==> src/rtl/pam_pkg.sv <==
// Shared definitions for the receive-side packet analyser: FAST header
// codes, field offsets, parser state encoding and the pending record type.
package pam_pkg;

  localparam int unsigned STREAM_NUM = 4;
  localparam int unsigned CNT_W      = 64;
  localparam int unsigned SID_W      = 2;
  localparam int unsigned WCNT_W     = 12;
  localparam int unsigned BYTE_W     = WCNT_W + 4;
  localparam int unsigned SID_LSB    = 88;
  localparam int unsigned TS_LSB     = 0;

  localparam logic [1:0] HDR_HEAD = 2'b01;
  localparam logic [1:0] HDR_MID  = 2'b11;
  localparam logic [1:0] HDR_TAIL = 2'b10;

  typedef enum logic [1:0] {
    ST_IDLE  = 2'd0,
    ST_META1 = 2'd1,
    ST_BODY  = 2'd2
  } state_t;

  typedef struct packed {
    logic [SID_W-1:0] sid;
    logic [CNT_W-1:0] bits;
    logic [CNT_W-1:0] lat;
  } rec_t;

  // bits = (words*16 - invalid) * 8
  function automatic logic [CNT_W-1:0] pkt_bits(input logic [WCNT_W-1:0] words,
                                                input logic [3:0] inv);
    logic [BYTE_W-1:0] bytes;
    bytes = {words, 4'b0000} - BYTE_W'(inv);
    return CNT_W'({bytes, 3'b000});
  endfunction

endpackage

==> src/rtl/pam_stat.sv <==
// Statistics block: applies an accepted packet record to the per-stream
// packet counters, the bit counter and the latency min/max/sum.
// Ports: clk, clr (sync clear), upd (apply rec this cycle), rec (record),
//        pkt_cnt/bit_cnt/lat_min/lat_max/lat_sum (registered statistics).
module pam_stat
  import pam_pkg::*;
(
  input  logic                                clk,
  input  logic                                clr,
  input  logic                                upd,
  input  rec_t                                rec,
  output logic [STREAM_NUM-1:0][CNT_W-1:0]    pkt_cnt,
  output logic [CNT_W-1:0]                    bit_cnt,
  output logic [CNT_W-1:0]                    lat_min,
  output logic [CNT_W-1:0]                    lat_max,
  output logic [CNT_W-1:0]                    lat_sum
);

  // Counters wrap naturally; min starts at all-ones so the first sample wins.
  always_ff @(posedge clk) begin
    if (clr) begin
      pkt_cnt <= '0;
      bit_cnt <= '0;
      lat_min <= '1;
      lat_max <= '0;
      lat_sum <= '0;
    end else if (upd) begin
      pkt_cnt[rec.sid] <= pkt_cnt[rec.sid] + CNT_W'(1);
      bit_cnt          <= bit_cnt + rec.bits;
      lat_sum          <= lat_sum + rec.lat;
      if (rec.lat < lat_min) lat_min <= rec.lat;
      if (rec.lat > lat_max) lat_max <= rec.lat;
    end
  end

endmodule

==> src/rtl/pam_rcv.sv <==
// Receive-side packet analyser. Parses the FAST word stream, builds a
// pending record per completed packet and commits it to the statistics on
// the packet's valid strobe.
// Ports: clk, rst (sync, active-high); in_pam_data/_wr (FAST words);
//        in_pam_data_valid/_valid_wr (per-packet verdict); out_pam_data_ready;
//        pam_config_reset (clear stats); rcv_enable (stats gate);
//        lcm2pam_time (time base); rcv_* (registered statistics).
module pam_rcv
  import pam_pkg::*;
(
  input  logic         clk,
  input  logic         rst,
  input  logic [133:0] in_pam_data,
  input  logic         in_pam_data_wr,
  input  logic         in_pam_data_valid,
  input  logic         in_pam_data_valid_wr,
  output logic         out_pam_data_ready,
  input  logic         pam_config_reset,
  input  logic         rcv_enable,
  input  logic [63:0]  lcm2pam_time,
  output logic [63:0]  rcv_pkt_0_cnt,
  output logic [63:0]  rcv_pkt_1_cnt,
  output logic [63:0]  rcv_pkt_2_cnt,
  output logic [63:0]  rcv_pkt_3_cnt,
  output logic [63:0]  rcv_bit_cnt,
  output logic [63:0]  rcv_lat_min,
  output logic [63:0]  rcv_lat_max,
  output logic [63:0]  rcv_lat_sum,
  output logic [63:0]  rcv_err_cnt
);

  logic [1:0]   hdr;
  logic [3:0]   inv;
  logic [127:0] data;
  logic         clr;
  logic         unused_data;

  assign hdr  = in_pam_data[133:132];
  assign inv  = in_pam_data[131:128];
  assign data = in_pam_data[127:0];
  assign clr  = rst | pam_config_reset;
  assign unused_data = ^{data[127:SID_LSB+SID_W], data[SID_LSB-1:TS_LSB+CNT_W]};

  state_t             state, state_nxt;
  logic               start_c, ts_c, mid_c, done_c, ferr_c;
  logic [CNT_W-1:0]   rx_time, tx_ts, cur_ts;
  logic [SID_W-1:0]   sid;
  logic [WCNT_W-1:0]  wcnt, wcnt_inc;
  logic               pend;
  rec_t               pend_rec, new_rec, upd_rec;
  logic               upd_c, ow_err_c, orph_err_c;
  logic [STREAM_NUM-1:0][CNT_W-1:0] pkt_cnt;

  // Parser state register
  always_ff @(posedge clk) begin
    if (clr) state <= ST_IDLE;
    else     state <= state_nxt;
  end

  // Parser next state and per-word actions
  always_comb begin
    state_nxt = state;
    start_c   = 1'b0;
    ts_c      = 1'b0;
    mid_c     = 1'b0;
    done_c    = 1'b0;
    ferr_c    = 1'b0;
    if (in_pam_data_wr) begin
      case (state)
        ST_IDLE: begin
          if (hdr == HDR_HEAD) begin
            start_c   = 1'b1;
            state_nxt = ST_META1;
          end else begin
            ferr_c = 1'b1;
          end
        end
        ST_META1, ST_BODY: begin
          case (hdr)
            HDR_HEAD: begin
              ferr_c    = 1'b1;
              start_c   = 1'b1;
              state_nxt = ST_META1;
            end
            HDR_MID: begin
              ts_c      = (state == ST_META1);
              mid_c     = 1'b1;
              state_nxt = ST_BODY;
            end
            HDR_TAIL: begin
              done_c    = 1'b1;
              state_nxt = ST_IDLE;
            end
            default: begin
              ferr_c    = 1'b1;
              state_nxt = ST_IDLE;
            end
          endcase
        end
        default: state_nxt = ST_IDLE;
      endcase
    end
  end

  // A tail straight after the head carries the timestamp in the same word
  assign cur_ts   = (state == ST_META1) ? data[TS_LSB +: CNT_W] : tx_ts;
  assign wcnt_inc = (wcnt == '1) ? wcnt : wcnt + WCNT_W'(1);

  assign new_rec.sid  = sid;
  assign new_rec.bits = pkt_bits(wcnt_inc, inv);
  assign new_rec.lat  = rx_time - cur_ts;

  // A strobe in the completion cycle takes the fresh record
  assign upd_rec    = done_c ? new_rec : pend_rec;
  assign upd_c      = in_pam_data_valid_wr & (done_c | pend) & in_pam_data_valid & rcv_enable;
  assign ow_err_c   = done_c & pend;
  assign orph_err_c = in_pam_data_valid_wr & ~pend & ~done_c;

  // Packet metadata capture
  always_ff @(posedge clk) begin
    if (clr) begin
      rx_time <= '0;
      tx_ts   <= '0;
      sid     <= '0;
      wcnt    <= '0;
    end else begin
      if (start_c) begin
        rx_time <= lcm2pam_time;
        sid     <= data[SID_LSB +: SID_W];
        wcnt    <= WCNT_W'(1);
      end else if (mid_c) begin
        wcnt    <= wcnt_inc;
      end
      if (ts_c) tx_ts <= data[TS_LSB +: CNT_W];
    end
  end

  // Pending record and error counter
  always_ff @(posedge clk) begin
    if (clr) begin
      pend        <= 1'b0;
      pend_rec    <= '0;
      rcv_err_cnt <= '0;
    end else begin
      if (in_pam_data_valid_wr) pend <= 1'b0;
      else if (done_c)          pend <= 1'b1;
      if (done_c) pend_rec <= new_rec;
      rcv_err_cnt <= rcv_err_cnt + CNT_W'(ferr_c) + CNT_W'(ow_err_c) + CNT_W'(orph_err_c);
    end
  end

  // Ready tracks the core reset only
  always_ff @(posedge clk) begin
    if (rst) out_pam_data_ready <= 1'b0;
    else     out_pam_data_ready <= 1'b1;
  end

  pam_stat u_stat (
    .clk     (clk),
    .clr     (clr),
    .upd     (upd_c),
    .rec     (upd_rec),
    .pkt_cnt (pkt_cnt),
    .bit_cnt (rcv_bit_cnt),
    .lat_min (rcv_lat_min),
    .lat_max (rcv_lat_max),
    .lat_sum (rcv_lat_sum)
  );

  assign rcv_pkt_0_cnt = pkt_cnt[0];
  assign rcv_pkt_1_cnt = pkt_cnt[1];
  assign rcv_pkt_2_cnt = pkt_cnt[2];
  assign rcv_pkt_3_cnt = pkt_cnt[3];

endmodule

==> config.mk <==
export PLATFORM = ihp-sg13g2
export DESIGN_NAME = pam_rcv
export DESIGN_NICKNAME = d
export VERILOG_FILES = /design/src/rtl/pam_pkg.sv /design/src/rtl/pam_stat.sv /design/src/rtl/pam_rcv.sv
export SDC_FILE = /design/constraint.sdc
export NUM_CORES = 2
export LEC_CHECK = 0
export ABC_CLOCK_PERIOD_IN_PS = 10100
export BUFFER_PORTS_ARGS = -buffer_cell sg13g2_buf_2
export CAP_MARGIN = 5
export CORE_MARGIN = 22
export CORE_UTILIZATION = 43
export DETAILED_ROUTE_END_ITERATION = 16
export PLACE_DENSITY = 0.64
export SYNTH_ARGS = -nofsm -noshare
export SYNTH_HDL_FRONTEND = slang
export SYNTH_SLANG_ARGS = --single-unit
==> constraint.sdc <==
create_clock -name clk -period 10.1 [get_ports clk]
set_input_delay 2.02 -clock clk [delete_from_list [all_inputs] [get_ports clk]]
set_output_delay 2.02 -clock clk [all_outputs]
set_load 0.005 [all_outputs]
# After elaboration in Yosys (flattened, before gate mapping)
# Cells that the tools add are included.
dict set report op_classes {
  n_addsub 9
  n_lt_le_gt_ge 4
  eq_ne 7
  mux 30
  n_bitwise 10
  n_reduce_logical 11
}
# op count
set op_table {}
lappend op_table {{$bwmux W256} 1}
lappend op_table {{$add A64 B1 Y64} 3}
lappend op_table {{$mux W64} 3}
lappend op_table {{$mux W130} 1}
lappend op_table {{$add A64 B64 Y64} 2}
lappend op_table {{$bmux W64 S2} 1}
lappend op_table {{$demux W64 S2} 1}
lappend op_table {{$add A64 B1 Y64 const B} 1}
lappend op_table {{$gt A64 B64 Y1} 1}
lappend op_table {{$lt A64 B64 Y1} 1}
lappend op_table {{$sub A64 B64 Y64} 1}
lappend op_table {{$mux W1} 18}
lappend op_table {{$sub A16 B4 Y16} 1}
lappend op_table {{$add A12 B1 Y12 const B} 1}
lappend op_table {{$eq A12 B12 Y1 const B} 1}
lappend op_table {{$mux W12} 1}
lappend op_table {{$pmux W2 S2} 2}
lappend op_table {{$reduce_or A2 Y1} 4}
lappend op_table {{$and A1 B1 Y1} 6}
lappend op_table {{$eq A2 B2 Y1 const B} 3}
lappend op_table {{$reduce_and A2 Y1} 3}
lappend op_table {{$eq A2 B1 Y1 const B} 2}
lappend op_table {{$lt A2 B3 Y1 const B} 1}
lappend op_table {{$reduce_or A3 Y1} 1}
lappend op_table {{other kinds (9)} 11}
dict set report word_totals {
  reg_bits 852
  in_bits 205
  out_inout_bits 577
  wordCells 91
}

# Longest topological paths before layout
dict set report depth {
  ltp_word 10
  ltp_mapped 56
  depth_no_buf 40
}

# Modules after synthesis
# Synthesis repeated with hierarchy kept, for this count alone.
dict set report hier_totals {
  hier_cells 6912
  area_unflattened_um2 100195.4
}
# mod n_inst cells_per_inst area_each_um2 seq_area_each_um2
set by_module_without_submodules {}
lappend by_module_without_submodules {pam_stat 1 4344 62293.3 25082.3}
lappend by_module_without_submodules {pam_rcv 1 2568 37902.1 16656.2}

# Least setup slack after synthesis
# OpenSTA, ideal clock, no wires.
dict set report synth_timing {
  path_type {input to register}
  from {input port in_pam_data[132]}
  to {register u_stat.pkt_cnt[127] in the netlist's numbering}
  setup_ps 119
  arrival_ps 7809
  required_ps 9981
  path_slack_ps 2171
  stages 52
  n_path_buf 12
  cell_sequence {buf_16 nand3b_1 buf_8 or2_1 buf_8 nand2_2 nand2_2 buf_16 mux2_2 nand3_1 and2_2 nor2b_2 and4_1 buf_8 nand4_1 buf_4 nor4_2 nand4_1 [16 not listed] buf_8 and3_2 buf_8 nand2_2 nor2b_2 and2_2 and2_2 nand2_2 nor4_2 nand4_1 nor2_1 and4_1 buf_8 and4_1 buf_8 nand2_2 xor2_1 nor2_2}
}
dict set report synth_between {
  elab_chain_len 10
  word_cells_on_any_way 18
  cone_classes {1 x add/sub; 2 x order compare; 1 x eq/ne; 9 x mux; 4 x bitwise; 1 x reduce/logical}
}
# item line
set synth_rtl {}
lappend synth_rtl {{start: declaration} pam_rcv.sv:13} ;# input logic [133:0] in_pam_data,
lappend synth_rtl {{$eq A2 B2 Y1 (*)} pam_rcv.sv:79} ;# case (hdr)
lappend synth_rtl {{$mux W1 (*)} pam_rcv.sv:79}
lappend synth_rtl {{$mux W1 (*)} pam_rcv.sv:69} ;# case (state)
lappend synth_rtl {{$mux W1 (*)} pam_rcv.sv:68} ;# if (in_pam_data_wr) begin
lappend synth_rtl {{branches (longest 6 deep; another with $add A64 B1 Y64)} -}
lappend synth_rtl {{end signal: indexed assignment} pam_stat.sv:28} ;# pkt_cnt[rec.sid] <= pkt_cnt[rec.sid] + CNT_W'(1);
lappend synth_rtl {{end: declaration} pam_stat.sv:12} ;# output logic [STREAM_NUM-1:0][CNT_W-1:0] pkt_cnt,
# Mark *: on every way between the ends. The select of a mux whose other input is x is not followed.
# A chain may end at the register's enable or synchronous reset.

# Final worst setup path
dict set report layout_timing {
  from {input port in_pam_data[132]}
  to {register u_stat.lat_sum[62]}
}
dict set report layout_between {
  elab_chain_len 8
  word_cells_on_any_way 10
  cone_classes {1 x add/sub; 1 x eq/ne; 4 x mux; 4 x bitwise}
}
# item line
set layout_rtl {}
lappend layout_rtl {{$eq A2 B2 Y1 (*)} pam_rcv.sv:79}
lappend layout_rtl {{$mux W1 (*)} pam_rcv.sv:79}
lappend layout_rtl {{$mux W1 (*)} pam_rcv.sv:69}
lappend layout_rtl {{$mux W1 (*)} pam_rcv.sv:68}
lappend layout_rtl {{branches (longest 4 deep; another with $add A64 B64 Y64)} -}
lappend layout_rtl {{end signal: assignment} pam_stat.sv:30} ;# lat_sum <= lat_sum + rec.lat;
lappend layout_rtl {{end: declaration} pam_stat.sv:16} ;# output logic [CNT_W-1:0] lat_sum
# Mark *: on every way between the ends.

==> impl_metrics.csv <==
group,metric,value,unit
timing,finalCritPeriodShare,90.0,%
synth,synth-simple-area-share,27.2,%
synth,synth_cells,7483,
timing,setup_violations,0,
grt,grt_pass1_wl,400000,um
job,drv_cap,0,
detailed_routing,wl_per_cell,30.9,um
clocking,cts_setup_buffers,0,
clocking,clock_path_buffers,3,
status,status,"complete, but fails checks",
placed_design,hpwl,225000,um
synth,synth_flop_cell,"dfrbpq_1",
detailed_routing,drt_pre_antenna_iters,5,
layout,multiInputGateArea,54100,um^2
pwr,vdd_drop_max,0.00342,V
critical_path,cpPeakStageDelay,0.37,ns
layout,final_common_cell,"nor2_1",
critical_path,startpoint,"in_pam_data[132]",
critical_path,cp_max_fo,8,
clocking,root_buffer,"buf_16",
detailed_routing,ant_nets,0,
clocking,clock_sinks,852,
grt,grt_usage,11.8,%
timing,layout_min_cycle_time,9.09,ns
clocking,htree_num_levels,4,
floorplanning,die-area,290000,um^2
layout,final_layout_size_suffix_gt1_share,10.7,%
synth,syn_area,105000,um^2
critical_path,rr_worst_depth,45,
timing,slew_headroom,61.6,%
timing,setup-tns-final,0,ns
floorplanning,ioPinCount,782,
critical_path,required,10.33,ns
layout,layout.nets,9041,
grt,overflow,0,
critical_path,end_kind,"register",
timing,worst_pin_slew,0.962,ns
layout,most-common-layout-cells,"nor2_1 (1175), dfrbpq_1 (852), tiehi (852)",
layout,area_growth,13.9,%
pwr,p_leak,8220,nW
hold_path,hold_path_depth,1,
timing,fin_skew,0.0204,ns
synth,synth_area_per_cell,14.1,um^2
timing,finalHoldViolations,0,
clocking,ctsResizeCount,0,
hold_path,min_from,"pend_rec[127]$_SDFF_PP0_",
floorplanning,core_area,243000,um^2
floorplanning,rows,130,
synth,synthMuxAreaShare,4.57,%
timing,hold-worst-slack,0.277,ns
detailed_routing,routed_wl,273000,um
detailed_routing,initialDrtViolationCount,3151,
layout,register_area,41700,um^2
floorplanning,die_w,539,um
timing,rsz0062_at_grt,"false",
hold_path,hp-class,"reg2reg",
critical_path,regToRegEndpoint,"u_stat.lat_min[23]$_SDFFE_PP1P_",
pwr,p_per_area,64.9,nW/um^2
critical_path,r2r_start,"state[0]$_SDFFE_PP0P_",
critical_path,slowest_stage,"nand4_1",
synth,synth_comb_area_leader,"simple AND/OR/NAND/NOR gates",
critical_path,cp.arrival,9.32,ns
timing,drv_fanout,1,
grt,grt_pass1_vias,53200,
detailed_routing,viasPerCell,6.02,
synth,synth_seq_cells,852,
placed_design,globalplace.congestion,0.627,
critical_path,cp_common_cell,"buf_1",
detailed_routing,drc,0,
clocking,cts_buffers,124,
hold_path,hold-path-endpoint,"pend_rec[127]$_SDFF_PP0_",
grt,grt_start_max_net_pins,17,
synth,ys_seq_area_share,39.7,%
clocking,holdBufCountCts,0,
synth,synth_xor_area_share,7.20,%
synth,ys.warnings.count,1,
critical_path,r2r_slack,1.54,ns
detailed_routing,vias,53200,
floorplanning,initial_core_util,43.3,%
clocking,clk_latency,0.39,ns
layout,fillers,14400,
floorplanning,die_y,539,um
grt,antenna_found_initial,4,
timing,clock.fmax,110,MHz
critical_path,worst_setup_path_start_kind,"input port",
critical_path,path_class,"in2reg",
synth,synth_cell_type_count,45,
placed_design,port-buffer-count,719,
clocking,cts_tree,"done",
clocking,path_clk_slew,0.03,ns
floorplanning,taps,0,
status,violations,"fanout limit",
synth,synth_compound_area_share,12.5,%
timing,slew_violations,0,
## worst max-delay path, delay by kind of cell
family | cells | cell delay (ns)
xor+xnor | 2 | 0.28
buf+inv | 11 | 2.16
simple gates | 9 | 1.42
compound gates | 22 | 3.46
## cell type report
type	count	share of cell area [%]
antenna	2	0.00909
clock buffer	129	4.88
sequential	852	34.8
multi-input combinational	5480	45.2
tie	852	5.16
clock inverter	1	0.00909
timing repair buffer	1240	8.61
inverter	286	1.30
## flip-flops by register name, summed over array words and instances (netlist names)
| name | flops |
|---|---|
| u_stat.bit_cnt | 64 |
| u_stat.lat_sum | 64 |
| u_stat.pkt_cnt | 256 |
| wcnt | 12 |
| u_stat.lat_min | 64 |
| rx_time | 64 |
| pend | 1 |
| state | 2 |
| u_stat.lat_max | 64 |
| tx_ts | 64 |
| sid | 2 |
| pend_rec | 130 |
| rcv_err_cnt | 64 |
| out_pam_data_ready | 1 |
## synth_stat cells (all sizes together) (92+ instances only)
library cell / n / area, um^2
o21ai: 516 / 4680
xnor2: 376 / 5460
nor3: 379 / 3440
nor2: 1198 / 8780
a21oi: 511 / 4700
nand2b: 146 / 1330
a21o: 92 / 1170
inv: 286 / 1560
mux2: 149 / 2710
nand3: 189 / 1710
buf: 864 / 7720
xor2: 146 / 2120
and2: 227 / 2080
a22oi: 120 / 1300
nand2: 809 / 5930
dfrbpq: 852 / 41700
nor2b: 123 / 1130
## power by group
part / switching, W / internal, W
registers: 0.00000391 / 0.00454
clock network: 0.00106 / 0.00185
logic: 0.000216 / 0.000100
## worst max-delay path by stage
stage	endpoint	slack, ns	depth (start not counted)
4_1_cts	u_stat.lat_min[23]$_SDFFE_PP1P_	1.02	42
3_3_place_gp	u_stat.lat_min[23]$_SDFFE_PP1P_	0.78	42
2_1_floorplan	u_stat.pkt_cnt[127]$_SDFFE_PP0P_	2.17	52
3_5_place_dp	u_stat.lat_min[23]$_SDFFE_PP1P_	0.57	42
5_1_grt	u_stat.lat_max[11]$_SDFFE_PP0P_	0.27	46
6_report	u_stat.lat_sum[62]$_SDFFE_PP0P_	1.01	44
## per-stage QoR
stage	util, %	cell area [um^2]	std cells	total power (W)	worst slack, ns
4_1_cts	49.3	120000	8840	0.00780	1.02
5_1_grt	49.3	120000	8840	0.00796	0.270
3_3_place_gp	46.9	114000	8710	0.00489	0.781
2_1_floorplan	-	111000	8334	0.00481	2.17
6_report	49.3	120000	8842	0.00778	1.01
3_5_place_dp	46.9	114000	8710	0.00489	0.573
## logic make-up (layout without fill, tap and decap cells)
kind of cell,count (synthesis),after routing
xor+xnor,522,522
flops,852,852
buf+inv,1150,1656
simple gates,3426,3426
mux,204,204
compound gates,1328,1328
other cells,1,854
## per-layer routing
metal / vias up / global-route usage (%) / wire length, um
Metal1: 27200 / - / -
Metal2: 24500 / 26.1 / 128000
Metal3: 1426 / 21.2 / 135000
Metal4: 32 / 0.255 / 9310
Metal5: - / 0.0872 / 757
(Power assumes the default switching activity.)
